[src/rtl/id_ex_hazard_stage.sv]
// -----------------------------------------------------------------------------
// id_ex_hazard_stage
//
// ID/EX pipeline register with built-in load-use hazard detection. It sits
// directly upstream of the EX forwarding unit.
//
// What it does:
//   - Registers the decoded operands and control of the instruction in ID into EX.
//   - Detects when the load now in EX writes a register that the instruction in
//     ID reads. When that happens it holds PC and IF/ID, and it feeds
//     LOAD_USE_BUBBLES all-zero bubbles into EX.
//   - Squashes the instruction in ID when a taken branch in EX asserts EX_Flush.
//
// Parameters:
//   REG_ADDR_W        width of the register-number fields
//   DATA_W            width of the operand and immediate data
//   LOAD_USE_BUBBLES  bubbles inserted per load-use hazard (1..3)
//
// Ports:
//   clk, rst_n                    clock; synchronous active-low reset
//   EX_Flush                      branch taken in EX, squash ID
//   IF_ID_Reg_Rs / IF_ID_Reg_Rt   source registers of the instruction in ID
//   ID_Reg_Rd                     destination register (RegDst already applied)
//   ID_RegWrite, ID_MemRead       decoded write enable and load flag
//   ID_Ctrl                       {MemWrite, MemtoReg, ALUSrc, ALUOp[2:0]}
//   ID_Read_Data1/2, ID_Imm       operand data and sign-extended immediate
//   ID_EX_*                       registered copies of the above, seen by EX
//   PC_Write, IF_ID_Write         1 = the upstream stage may advance
//   Hazard_Stall                  1 = a stall is in effect this cycle
// -----------------------------------------------------------------------------
module id_ex_hazard_stage #(
  parameter int REG_ADDR_W       = 32,
  parameter int DATA_W           = 32,
  parameter int LOAD_USE_BUBBLES = 1
) (
  input  logic                  clk,
  input  logic                  rst_n,
  input  logic                  EX_Flush,
  input  logic [REG_ADDR_W-1:0] IF_ID_Reg_Rs,
  input  logic [REG_ADDR_W-1:0] IF_ID_Reg_Rt,
  input  logic [REG_ADDR_W-1:0] ID_Reg_Rd,
  input  logic                  ID_RegWrite,
  input  logic                  ID_MemRead,
  input  logic [5:0]            ID_Ctrl,
  input  logic [DATA_W-1:0]     ID_Read_Data1,
  input  logic [DATA_W-1:0]     ID_Read_Data2,
  input  logic [DATA_W-1:0]     ID_Imm,
  output logic [REG_ADDR_W-1:0] ID_EX_Reg_Rs,
  output logic [REG_ADDR_W-1:0] ID_EX_Reg_Rt,
  output logic [REG_ADDR_W-1:0] ID_EX_Reg_Rd,
  output logic                  ID_EX_RegWrite,
  output logic                  ID_EX_MemRead,
  output logic [5:0]            ID_EX_Ctrl,
  output logic [DATA_W-1:0]     ID_EX_Read_Data1,
  output logic [DATA_W-1:0]     ID_EX_Read_Data2,
  output logic [DATA_W-1:0]     ID_EX_Imm,
  output logic                  PC_Write,
  output logic                  IF_ID_Write,
  output logic                  Hazard_Stall
);

  typedef enum logic [0:0] {
    ST_RUN   = 1'b0,
    ST_STALL = 1'b1
  } state_t;

  // The counter is 2 bits wide because LOAD_USE_BUBBLES is limited to 1..3.
  // It holds the number of bubbles still owed after the first one.
  localparam logic [1:0] EXTRA_BUBBLES = 2'(LOAD_USE_BUBBLES - 1);

  state_t          state_r;
  logic [1:0]      count_r;
  logic            hazard_s;
  logic            stall_s;
  logic            capture_s;

  // Load-use detection. It is only evaluated in RUN.
  // Register 0 is hard-wired and never causes a hazard.
  always_comb begin
    hazard_s = 1'b0;
    if ((state_r == ST_RUN) && ID_EX_MemRead &&
        (ID_EX_Reg_Rt != {REG_ADDR_W{1'b0}}) &&
        ((ID_EX_Reg_Rt == IF_ID_Reg_Rs) || (ID_EX_Reg_Rt == IF_ID_Reg_Rt))) begin
      hazard_s = 1'b1;
    end else begin
      hazard_s = 1'b0;
    end
  end

  // Stall / capture decision. A flush always wins over a stall, because the
  // instruction being held in ID is discarded anyway.
  always_comb begin
    stall_s   = 1'b0;
    capture_s = 1'b0;
    if (EX_Flush) begin
      stall_s   = 1'b0;
      capture_s = 1'b0;
    end else if (hazard_s || (state_r == ST_STALL)) begin
      stall_s   = 1'b1;
      capture_s = 1'b0;
    end else begin
      stall_s   = 1'b0;
      capture_s = 1'b1;
    end
  end

  // Upstream handshake. While reset is held, the front end is free to run.
  always_comb begin
    PC_Write     = 1'b1;
    IF_ID_Write  = 1'b1;
    Hazard_Stall = 1'b0;
    if (!rst_n) begin
      PC_Write     = 1'b1;
      IF_ID_Write  = 1'b1;
      Hazard_Stall = 1'b0;
    end else begin
      PC_Write     = !stall_s;
      IF_ID_Write  = !stall_s;
      Hazard_Stall = stall_s;
    end
  end

  // Stall sequencer. A flush or a reset returns it to RUN at once.
  // With a single bubble it never leaves RUN, because the bubble clears
  // ID_EX_MemRead and so the hazard cannot re-trigger.
  always_ff @(posedge clk) begin
    if (!rst_n) begin
      state_r <= ST_RUN;
      count_r <= 2'd0;
    end else if (EX_Flush) begin
      state_r <= ST_RUN;
      count_r <= 2'd0;
    end else begin
      case (state_r)
        ST_RUN: begin
          if (hazard_s && (LOAD_USE_BUBBLES > 1)) begin
            state_r <= ST_STALL;
            count_r <= EXTRA_BUBBLES;
          end else begin
            state_r <= ST_RUN;
            count_r <= 2'd0;
          end
        end
        ST_STALL: begin
          count_r <= count_r - 2'd1;
          if (count_r == 2'd1) begin
            state_r <= ST_RUN;
          end else begin
            state_r <= ST_STALL;
          end
        end
        default: begin
          state_r <= ST_RUN;
          count_r <= 2'd0;
        end
      endcase
    end
  end

  // ID/EX pipeline register. A bubble zeroes every field.
  // The zero Rd and the cleared RegWrite keep the forwarding unit inert.
  always_ff @(posedge clk) begin
    if (!rst_n || !capture_s) begin
      ID_EX_Reg_Rs     <= {REG_ADDR_W{1'b0}};
      ID_EX_Reg_Rt     <= {REG_ADDR_W{1'b0}};
      ID_EX_Reg_Rd     <= {REG_ADDR_W{1'b0}};
      ID_EX_RegWrite   <= 1'b0;
      ID_EX_MemRead    <= 1'b0;
      ID_EX_Ctrl       <= 6'd0;
      ID_EX_Read_Data1 <= {DATA_W{1'b0}};
      ID_EX_Read_Data2 <= {DATA_W{1'b0}};
      ID_EX_Imm        <= {DATA_W{1'b0}};
    end else begin
      ID_EX_Reg_Rs     <= IF_ID_Reg_Rs;
      ID_EX_Reg_Rt     <= IF_ID_Reg_Rt;
      ID_EX_Reg_Rd     <= ID_Reg_Rd;
      ID_EX_RegWrite   <= ID_RegWrite;
      ID_EX_MemRead    <= ID_MemRead;
      ID_EX_Ctrl       <= ID_Ctrl;
      ID_EX_Read_Data1 <= ID_Read_Data1;
      ID_EX_Read_Data2 <= ID_Read_Data2;
      ID_EX_Imm        <= ID_Imm;
    end
  end

endmodule

[config.mk]
export PLATFORM = asap7
export DESIGN_NAME = id_ex_hazard_stage
export DESIGN_NICKNAME = d
export VERILOG_FILES = /design/src/rtl/id_ex_hazard_stage.sv
export SDC_FILE = /design/constraint.sdc
export NUM_CORES = 1
export LEC_CHECK = 0
export ABC_AREA = 1
export BUFFER_PORTS_ARGS = -buffer_cell BUFx2_ASAP7_75t_R
export CAP_MARGIN = 25
export CORE_MARGIN = 0.75
export CORE_UTILIZATION = 30
export CORNER = TC
export CTS_CLUSTER_DIAMETER = 5
export DETAILED_ROUTE_END_ITERATION = 6
export PLACE_DENSITY = 0.64
export REMOVE_ABC_BUFFERS = 1
export SLEW_MARGIN = 10
export SYNTH_ARGS = -nofsm -noshare
export SYNTH_HDL_FRONTEND = slang
export SYNTH_SLANG_ARGS = --single-unit
[constraint.sdc]
# times in ps, capacitances in fF
create_clock -name clk -period 410 [get_ports clk]
set_input_delay 61.5 -clock clk [delete_from_list [all_inputs] [get_ports clk]]
set_output_delay 61.5 -clock clk [all_outputs]
set_load 1 [all_outputs]
==> results of run 1 <==
[where the power goes]
part           internal, W  switching (W)
clock network     0.000535       0.000268
logic             0.000134       0.000121
registers         0.000610      0.0000105
[repair_timing]
action,4_1_cts,5_1_grt
hold buffers,234,75
gates resized for setup,1,0
endpoints found under the setup margin,3,3
hold endpoints to repair,200,75
pin swaps,13,0
setup buffers,9,0
[sequential cells by signal (all words and copies together) (netlist names)]
register	count
ID_EX_Read_Data1	32
ID_EX_Reg_Rs	32
ID_EX_Read_Data2	32
ID_EX_MemRead	1
count_r	2
ID_EX_Imm	32
ID_EX_Ctrl	6
state_r	1
ID_EX_RegWrite	1
ID_EX_Reg_Rt	32
ID_EX_Reg_Rd	32
[how the worst min path moves through the flow]
stage	start	end	slack, ps	cells past startpoint
floorplan	count_r[0]	count_r[0]	58	1
global placement	count_r[0]	count_r[0]	60	1
detailed placement	count_r[0]	count_r[0]	61	1
CTS	ID_Reg_Rd[31]	ID_EX_Reg_Rd[31]	0.1	4
global route	ID_Imm[14]	ID_EX_Imm[14]	-2	4
finish	ID_Imm[14]	ID_EX_Imm[14]	9	4
[placed cells by master (no fill, tap or decap)]
cell type	instances
XNOR2x2	59
OA211x2	1
OR4x1	4
AOI21x1	1
NOR2x2	202
BUFx2	715
NOR2x1	40
AND4x2	1
CKINVDCx6p67	1
BUFx4f	4
AND3x1	1
INVx5	4
XNOR2x1	5
BUFx4	5
BUFx24	8
AND2x2	1
BUFx3	19
NOR3x1	2
AND4x1	3
NAND3x2	1
BUFx6f	7
BUFx8	32
BUFx10	2
OAI21x1	1
NAND2x1	22
CKINVDCx5p33	3
INVx1	406
OA21x2	1
AO21x1	1
DFFHQNx1	203
[routing by layer]
| layer | vias to the layer above | global-route usage (%) |
|---|---|---|
| M2 | 4630 | 13.5 |
| M3 | 586 | 15.2 |
| M1 | 4051 | - |
| M5 | 0 | 3.60 |
| M6 | 0 | 0 |
| M4 | 301 | 3.79 |
| M7 | - | 0 |
[cell type report]
type | instances | area share (%)
Multi-Input combinational cell | 346 | 24.2
Clock inverter | 8 | 0.879
Inverter | 406 | 9.07
Tap cell | 152 | 2.26
Clock buffer | 53 | 5.43
Timing Repair Buffer | 739 | 27.9
Sequential cell | 203 | 30.2
[through the flow]
step	worst slack, ps	utilization [%]	instances
6_report	3.31	45.9	1907
5_1_grt	-22.8	45.9	1907
4_1_cts	-7.54	44.6	1832
3_5_place_dp	53.5	37.5	1528
3_3_place_gp	54.9	37.5	1528
2_1_floorplan	-732	-	955
[worst max-delay path: cells and delay by family (launching register included)]
family	cells	cell delay, ps
AOI/OAI and AO/OA	2	42
xor gates and xnor gates	1	37
buffers and inverters	2	29
DFF	1	65
and+or+nand+nor	5	76
[cells by family (layout without fill, tap and decap cells)]
logic type / count (synthesis) / in the layout
xor+xnor: 64 / 64
flops: 203 / 203
compound gates: 5 / 5
simple gates: 277 / 277
buf+inv: 430 / 1206
==> summary.md, run 1 <==
| Metric | Value |
|---|---|
| Status | finished, final reports clean |
| HP Class | in -> reg |
| Syn Inst Count | 979 |
| Nets | 1934 |
| Worst setup path end | Hazard_Stall |
| # IOs | around 400 |
| Vias in the first global route | 10000 |
| Netlist cell types | 21 |
| Synthesized area | 130 sq um |
| Worst setup SP type | flop |
| Fin Hold WS | 8.56 ps |
| CTS tree | done |
| CP max stage delay | 65 ps |
| Dpl hpwl | roughly 2.2 mm |
| Largest area contributor in the netlist | DFFHQNx1 |
| XOR/XNOR Fraction of Synth Area | 7.94% |
| DRC violations left | 0 |
| H-tree depth | 2 |
| Diodes inserted | 0 |
| Area post-placement | 160 sq um |
| Layout Skew | roughly 6.7 ps |
| Clock Tree Root | BUFx4 |
| Yosys reg bits | a little over 200 |
| Setup TNS | 0 ps |
| Unrepaired setup endpoints after global routing | true |
| Average via count per standard cell | 5.02 |
| VDD IR max | 0.00596 V |
| Most common cell on crit path | NOR2x1 |
| Critical-path top delay cell | DFFHQNx1 |
| Largest net degree at the start of global routing | 23 |
| Final Hold Viols | 0 |
| Gr usage total | 7.38% |
| Filler cells | 1875 |
| Compound-Gate Fraction of Synth Area | 0.414% |
| Clock Latency Late Sink | 94 ps |
| CP arrival | roughly 350 ps |
| Highest routed layer | M5 |
| GRT Residual Overflow | 0 |
| Core Rows | between 70 and 80 |
| Least-Margin Pin Slew | roughly 170 ps |
| Total power | 0.00168 W |
| Post-synth top area share | 45.4% |
| # setup viols final | 0 |
| Die ar. | 499 sq um |
| Clk sinks | 203 |
| P&R area growth vs syn | 50.3% |
| Gp weighted congestion | 0.548 |
| Initial Util | 30.5% |
| CTS buffer count | 35 |
| Most instantiated cells after synthesis | INVx1, DFFHQNx1, NOR2x2, XNOR2x2, NOR2x1 |
| CP max FO | 4 |
| Area contributors post-synth | DFFHQNx1, NOR2x2, INVx1 |
| F_max | 2460 MHz |
| CP Capture Type | output pin |
| First-pass GRT wire length | about 4.7 mm |
| Synth Flop Type | DFFHQNx1 |
| Clk buf depth | 3 |
| Syn_area_per_cell | 0.133 sq um |
| Main combinational cell family by area after synthesis | simple AND/OR/NAND/NOR gates |
| Buffers on Ports | 405 |
| Clock transition at path regs | 15 ps |
| Vias | approximately 9600 |
| WL/cell | ~1.6 microns |
| M2 wire length | 1.01 mm |
| Simple-gate portion of the synthesized area | 28.0% |
| DRT iter0 DRCs | 96 |
| Routed WL | 3.09 mm |
| Worst R2R Setup Slack | 54 ps |
| Crit-path cells | XNOR2x2 > NOR2x1 > NAND2x1 > NOR2x1 > NAND2x1 > NOR2x1 > OAI21x1 > AO21x1 > INVx1 > BUFx3 |
| Register Area | about 60 sq um |
| Crit path kind | reg -> out |
| Most frequent cell after synthesis | INVx1 |
| Tcrit/Tclk final | 99.2% |
| Die H | 22.3 microns |
| DR pass1 iterations | 4 |
| Leak | 170 nW |
| Placeable Area | around 430 sq um |
| Register area share after synthesis | between 40 and 50% |
| Ys Warns | 1 |
| ANT nets after route | 0 |
| Data required, critical path | 349 ps |
| Share of cells above drive strength 1 | 60.7% |
| Slew Viols, Final | 0 |
| M3 wire len | roughly 1.5 mm |
| Reg2reg path depth | 11 |
| Adder-cell area share of the yosys netlist | 0% |
| Min cycle time layout | 407 ps |
| FF-to-FF Start | ID_EX_Reg_Rt[1] |
| FFs w/ async S/R, synth | 0% |
| RR Endpoint | ID_EX_Ctrl[2] |
| Die Span X | 22.3 microns |
| Detail Route M4 WL | 318 microns |
| Finished Cell Area | 196 sq um |
| Multi-input gate area | around 47 sq um |
| Crit path launch | ID_EX_Reg_Rt[16] |
| PwrDens | 8570 nW/um^2 |
| Rel. slew slack | 48.2% |
| Max_cap viols | 0 |
(Power assumes the default switching activity.)
==> run 2: changes to the inputs <==
--- a/config.mk
+++ b/config.mk
@@ -8,12 +8,14 @@
 export ABC_AREA = 1
 export BUFFER_PORTS_ARGS = -buffer_cell BUFx2_ASAP7_75t_R
 export CAP_MARGIN = 25
+export CELL_PAD_IN_SITES_DETAIL_PLACEMENT = 0
+export CELL_PAD_IN_SITES_GLOBAL_PLACEMENT = 1
 export CORE_MARGIN = 0.75
 export CORE_UTILIZATION = 30
 export CORNER = TC
 export CTS_CLUSTER_DIAMETER = 5
 export DETAILED_ROUTE_END_ITERATION = 6
-export PLACE_DENSITY = 0.64
+export PLACE_DENSITY = 0.77
 export REMOVE_ABC_BUFFERS = 1
 export SLEW_MARGIN = 10
 export SYNTH_ARGS = -nofsm -noshare
==> summary.md, run 2 (same netlist as run 1, synthesis figures left out) <==
| Metric | Value |
|---|---|
| Die H | 22.3 microns (unchanged) |
| CP max FO | 4 (unchanged) |
| Diodes inserted | 0 (unchanged) |
| Filler cells | 1937 (+3.3%) |
| Routed WL | 3.02 mm (-2.1%) |
| # setup viols final | 0 (unchanged) |
| Clock power frac | 44.2% (-3.6 points) |
| Die Span X | 22.3 microns (unchanged) |
| Crit path kind | reg -> out |
| Placeable Area | 427 sq um (unchanged) |
| Max_cap viols | 0 (unchanged) |
| DRT iter0 DRCs | 74 (-23%) |
| Least-Margin Pin Slew | 111 ps (-55.2 ps) |
| First-pass GRT wire length | 4.51 mm (-4.6%) |
| Die ar. | 499 sq um (unchanged) |
| Worst setup SP type | flop |
| HP Class | in -> reg |
| Fin Hold WS | 7.64 ps (-0.925 ps) |
| Nets | 1916 (-0.93%) |
| Multi-input gate area | 47.4 sq um (+0.15%) |
| GRT Residual Overflow | 0 (unchanged) |
| Net Sw Frac | 24.2% (+0.45 points) |
| WL/cell | 1.60 microns (-1.2%) |
| Vias in the first global route | 9397 (-6.1%) |
| ANT nets after route | 0 (unchanged) |
| Tcrit/Tclk final | 99.4% (+0.24 points) |
| Pint | 0.00118 W (-7.4%) |
| Core Rows | 76 (unchanged) |
| Initial Util | 30.5% (unchanged) |
| Status | finished, final reports clean |
| DR pass1 iterations | 4 (unchanged) |
| Hold_sp | ID_Read_Data1[3] |
| Commonest non-fill, non-tap cell in the layout | BUFx2 |
| Vias | 9286 (-2.9%) |
| FF-to-FF Start | ID_EX_Reg_Rt[5] |
| VDD IR max | 0.00312 V (-48%) |
| Buffers on Ports | 405 (unchanged) |
| Data required, critical path | 349 ps (about the same) |
| Unrepaired setup endpoints after global routing | true |
| Slew Viols, Final | 0 (unchanged) |
| CP arrival | 346 ps (about the same) |
| Register Area | 59.2 sq um (unchanged) |
| Leak | 166 nW (-2.1%) |
| F_max | 2450 MHz (-0.24%) |
| Number of standard cells in the final layout excluding fillers | 1889 (-0.94%) |
| Share of cells above drive strength 1 | 60.5% (-0.23 points) |
| Dpl cells | 1529 (+0.065%) |
| Final Hold Viols | 0 (unchanged) |
| Sequential Power Share | 39.7% (+2.7 points) |
| Clk buf depth | 3 (unchanged) |
| Rel. slew slack | 65.4% (+17 points) |
| CTS tree | done |
| Clock Latency Late Sink | 95 ps (about the same) |
| Min cycle time layout | 408 ps (+0.998 ps) |
| Gr usage total | 7.03% (-0.35 points) |
| P&R area growth vs syn | 47.9% |
| Gp weighted congestion | 0.541 (-1.3%) |
| DRC violations left | 0 (unchanged) |
| CP Capture Type | output pin |
| Sw Pwr | 0.000379 W (-5.1%) |
| Clock Tree Root | BUFx4 |
| Dpl hpwl | 2.23 mm (-0.17%) |
| Most frequent cells in the layout | BUFx2, INVx1, DFFHQNx1, NOR2x2, XNOR2x2 |
| Average via count per standard cell | 4.92 (-2.0%) |
| H-tree depth | 2 (unchanged) |
| Crit path launch | ID_EX_Reg_Rt[19] |
| Total power | 0.00156 W (-6.8%) |
| Layout Skew | 7.30 ps (+0.580 ps) |
| Combinational Power Share | 16.1% (+0.9 points) |
| PwrDens | 8120 nW/um^2 (-5.3%) |
| Clock transition at path regs | 14 ps (about the same) |
| # IOs | 406 (unchanged) |
| CTS buffer count | 35 (unchanged) |
| Clk sinks | 203 (unchanged) |
| Largest net degree at the start of global routing | 28 (+22%) |
==> run 2: changes by cell type in the layout (fill, tap and decap cells not counted), sizes merged <==
cell     previous run  this run
BUF               792       775
CKINVDC             4         2
INV               410       411
==> run 2: power groups by stage <==
stage / Combinational, W / Sequential (W) / Clock [W]
floorplan: 0.000190 / 0.000637 / 0
global placement: 0.000202 / 0.000638 / 0
detailed placement: 0.000202 / 0.000638 / 0
CTS: 0.000238 / 0.000621 / 0.000701
global route: 0.000264 / 0.000622 / 0.000723
finish: 0.000252 / 0.000621 / 0.000691
==> run 2: routing by layer <==
layer	up-vias	wire length [microns]	GRT usage (%)
M1	4014	-	-
M2	4401	1020	13.2
M3	574	1460	14.2
M4	297	315	3.85
M5	0	222	3.32
M6	0	0	0
M7	-	0	0
==> run 2: stage by stage <==
step / cell area [sq um] / worst slack, ps / TNS [ps] / utilization [%]
final: 193 / 2.31 / 0 / 45.1
after global routing: 193 / -20.3 / -53.0 / 45.1
after CTS: 186 / -5.20 / -5.20 / 43.6
after detailed placement: 160 / 45.3 / 0 / 37.6
after global placement: 160 / 42.4 / 0 / 37.6
after floorplan: 124 / -732 / -146353 / -
==> run 2: critical path, cell delays in order, from the launching register on <==
cell and delay [ps]:
DFFHQNx1 71, XNOR2x1 30, NOR2x1 16, NAND2x1 17, NOR2x1 15, NAND2x1 16
NOR2x1 13, OAI21x1 16, AO21x2 28, INVx2 8, BUFx3 17
==> run 2: final timing paths <==
path	depth (start not counted)	slack [ps]	endpoint
setup reg to reg	13	30	ID_EX_Ctrl[2]
hold / removal	4	8	ID_EX_Read_Data1[3]
hold reg to reg	1	62	count_r[0]
setup / recovery	10	2	Hazard_Stall
==> run 2: timing repair <==
action	CTS	global route
hold buffers	201	88
pin swaps	12	8
setup buffers	10	1
gates resized for setup	3	1
setup endpoints to repair	3	3
endpoints found under the hold margin	200	88
==> run 2: final cells by class <==
class | instances | area share [%]
Clock buffer | 54 | 4.79
Clock inverter | 7 | 0.537
Inverter | 406 | 9.23
Multi-Input combinational cell | 346 | 24.6
Sequential cell | 203 | 30.7
Tap cell | 152 | 2.30
Timing Repair Buffer | 721 | 27.8
==> run 3: changes to the inputs <==
--- a/config.mk
+++ b/config.mk
@@ -5,7 +5,6 @@
 export SDC_FILE = /design/constraint.sdc
 export NUM_CORES = 1
 export LEC_CHECK = 0
-export ABC_AREA = 1
 export BUFFER_PORTS_ARGS = -buffer_cell BUFx2_ASAP7_75t_R
 export CAP_MARGIN = 25
 export CELL_PAD_IN_SITES_DETAIL_PLACEMENT = 0
@@ -14,6 +13,7 @@
 export CORE_UTILIZATION = 30
 export CORNER = TC
 export CTS_CLUSTER_DIAMETER = 5
+export CTS_CLUSTER_SIZE = 14
 export DETAILED_ROUTE_END_ITERATION = 6
 export PLACE_DENSITY = 0.77
 export REMOVE_ABC_BUFFERS = 1
==> summary.md, run 3 <==
| Metric | Value |
|---|---|
| Status | finished with violations |
| Failing checks | setup timing |
| Largest net degree at the start of global routing | 131 (+370%) |
| Worst R2R Setup Slack | 21 ps (-9 ps) |
| VDD IR max | 0.00532 V (+70%) |
| Area contributors post-synth | DFFHQNx1, OA21x2, AND3x1 |
| CTS tree | done |
| Most frequent cell after synthesis | INVx1 |
| Die H | 22.4 microns (+0.30%) |
| Unrepaired setup endpoints after global routing | true |
| Share of cells above drive strength 1 | 59.4% (-1.1 points) |
| Die Span X | 22.4 microns (+0.30%) |
| DR pass1 iterations | 4 (unchanged) |
| P&R area growth vs syn | 40.6% |
| ANT nets after route | 0 (unchanged) |
| Crit path launch | ID_EX_Reg_Rt[13] |
| Crit-path cells | XNOR2x1 > OR4x1 > OR5x1 > OA33x2 > AO211x2 > BUFx3 |
| Syn Inst Count | 999 (+2.0%) |
| WL/cell | 2.13 microns (+33%) |
| Min cycle time layout | 453 ps (+45.4 ps) |
| Buf/Inv on CP | 1 (-1) |
| Clock Tree Root | BUFx4 |
| Final WS setup | -43.0 ps (-45.4 ps) |
| H-tree depth | 2 (unchanged) |
| Finished Cell Area | 184 sq um (-4.3%) |
| Vias | 11000 (+19%) |
| First-pass GRT wire length | 5.66 mm (+25%) |
| PwrDens | 8380 nW/um^2 (+3.2%) |
| HP Class | in -> reg |
| # IOs | 406 (unchanged) |
| Area post-placement | 158 sq um (-1.7%) |
| Kind of cell adding the most delay to the critical path | simple AND/OR/NAND/NOR gates |
| DRC violations left | 0 (unchanged) |
| Commonest non-fill, non-tap cell in the layout | BUFx2 |
| Most frequent cells in the layout | BUFx2, INVx1, OA21x2, AND3x1, DFFHQNx1 |
| Initial Util | 30.2% (-0.35 points) |
| M2 wire length | 1.38 mm (+35%) |
| Number of standard cells in the final layout excluding fillers | 1758 (-6.9%) |
| Largest area contributor in the netlist | DFFHQNx1 |
| Worst setup path end | IF_ID_Write |
| Clock transition at path regs | 18 ps (+3 ps) |
| Placeable Area | 434 sq um (+1.8%) |
| Netlist cell types | 19 (-9.5%) |
| Layout Skew | 7.03 ps (-0.277 ps) |
| Diodes inserted | 0 (unchanged) |
| Clk buf depth | 3 (unchanged) |
| GRT Residual Overflow | 0 (unchanged) |
| Post-synth top area share | 45.2% (-0.30 points) |
| F_max | 2210 MHz (-10%) |
| Synthesized area | 131 sq um (+0.66%) |
| # setup viols final | 3 (+3) |
| Critical path depth | 6 (-4) |
| DRT iter0 DRCs | 225 (+200%) |
| Clk sinks | 203 (unchanged) |
| Rel. slew slack | 37.2% (-28 points) |
| Critical-path top delay cell | DFFHQNx2 |
| Least-Margin Pin Slew | 201 ps (+90.3 ps) |
| Slew Viols, Final | 0 (unchanged) |
| CTS buffer count | 35 (unchanged) |
| Max_cap viols | 0 (unchanged) |
| Pre-CTS setup slack | 24.8 ps (-20.5 ps) |
| Syn_area_per_cell | 0.131 sq um (-1.4%) |
| FF-to-FF Start | ID_EX_Reg_Rt[13] |
| Register area share after synthesis | 45.2% (-0.30 points) |
| Clock Latency Late Sink | 97 ps (+2 ps) |
| Reg2reg path depth | 8 (-5) |
| Gr usage total | 8.78% (+1.8 points) |
| Core Rows | 77 (+1.3%) |
| Nets | 1781 (-7.0%) |
| Buffers on Ports | 405 (unchanged) |
| Crit path kind | reg -> out |
| M3 wire len | 1.69 mm (+15%) |
| Leak | 174 nW (+4.3%) |
| Synth Flop Type | DFFHQNx1 |
| Worst setup SP type | flop |
| Die ar. | 502 sq um (+0.61%) |
| RR Endpoint | ID_EX_Reg_Rd[3] |
| Final core utilization | 42.4% (-2.7 points) |
| Ys Warns | 1 (unchanged) |
| Dpl hpwl | 2.59 mm (+16%) |
| Routed WL | 3.75 mm (+24%) |
| Yosys reg bits | 203 (unchanged) |
| FFs w/ async S/R, synth | 0% (unchanged) |
| Most instantiated cells after synthesis | INVx1, DFFHQNx1, OA21x2, AND3x1, BUFx2 |
| CP max stage delay | 74 ps (+3 ps) |
| Gp weighted congestion | 0.570 (+5.4%) |
| CP max FO | 3 (-1) |
| Data required, critical path | 349 ps (about the same) |
| Tcrit/Tclk final | 110% (+11 points) |
| Detail Route M4 WL | 481 microns (+53%) |
| Average via count per standard cell | 6.26 (+27%) |
| Vias in the first global route | 10600 (+12%) |
| CP arrival | 392 ps (+45 ps) |
| Final Hold Viols | 0 (unchanged) |
| CP Capture Type | output pin |
| Dpl cells | 1485 (-2.9%) |
==> run 3: cell types whose count changed after synthesis, moves of 4 or more <==
cell,change
INVx1,-202
BUFx2,+69
OA21x2,+201
NOR2x2,-202
AND3x1,+200
AND5x1,+4
NOR2x1,-40
XNOR2x2,-15
OR4x1,+10
NAND2x1,-21
OR5x1,+4
XNOR2x1,+15
==> run 3: timing repair <==
item / in CTS / in global routing
gates cloned: 0 / 0
hold endpoints to repair: 199 / 6
setup buffers: 4 / 1
endpoints found under the setup margin: 3 / 3
gates resized for setup: 9 / 0
pin swaps: 8 / 1
hold buffers: 199 / 6
==> run 3: power breakdown <==
group / switching [W] / leakage, nW / internal, W / total (W)
Combinational: 0.0000775 / 114 / 0.000134 / 0.000211
Clock: 0.000281 / 13.9 / 0.000430 / 0.000711
Sequential: 0.0000118 / 45.8 / 0.000609 / 0.000621
Total: 0.000371 / 174 / 0.00117 / 0.00154
==> run 3: worst min-delay path, cell delays in order <==
cell,delay [ps]
BUFx2,15
BUFx2,17
AND3x1,14
OA21x2,15
==> run 3: layout make-up <==
cell class | count | area, sq um
Tap cell | 154 | 4.49
Fill cell | 2012 | 250
Clock inverter | 15 | 2.58
Sequential cell | 203 | 59.3
Inverter | 204 | 8.92
Timing Repair Buffer | 633 | 47.9
Multi-Input combinational cell | 501 | 52.6
Clock buffer | 48 | 8.51
==> run 3: metal layers <==
metal | global-route usage, % | share of wire, %
M7 | 0 | 0
M6 | 0 | 0
M5 | 3.02 | 5.3
M4 | 4.45 | 13
M3 | 16.6 | 45
M2 | 19.2 | 37
==> run 3: worst min-delay path by stage <==
stage	slack, ps	end	startpoint	cells past startpoint
detailed placement	60	count_r[0]	count_r[0]	1
CTS	0.5	ID_EX_Reg_Rs[29]	IF_ID_Reg_Rs[29]	3
finish	9	ID_EX_Read_Data2[29]	ID_Read_Data2[29]	4
global route	0.01	ID_EX_Reg_Rd[12]	ID_Reg_Rd[12]	4
global placement	59	count_r[0]	count_r[0]	1
floorplan	57	count_r[0]	count_r[0]	1
==> run 3: logic make-up after synthesis <==
family | Yosys count | synth area share (%)
xor gates and xnor gates | 64 | 8.05
buffers and inverters | 295 | 14.8
and+or+nand+nor | 231 | 15.8
AOI/OAI and AO/OA | 206 | 16.2
DFF | 203 | 45.2
==> run 3: through the flow <==
stage / power (W) / hold slack [ps] / TNS, ps
6_report: 0.00154 / 9.47 / -120
5_1_grt: 0.00159 / 0.0111 / -171
4_1_cts: 0.00155 / 0.468 / -145
3_5_place_dp: 0.000816 / 59.7 / 0
3_3_place_gp: 0.000815 / 58.7 / 0
2_1_floorplan: 0.000739 / 57.5 / -57321
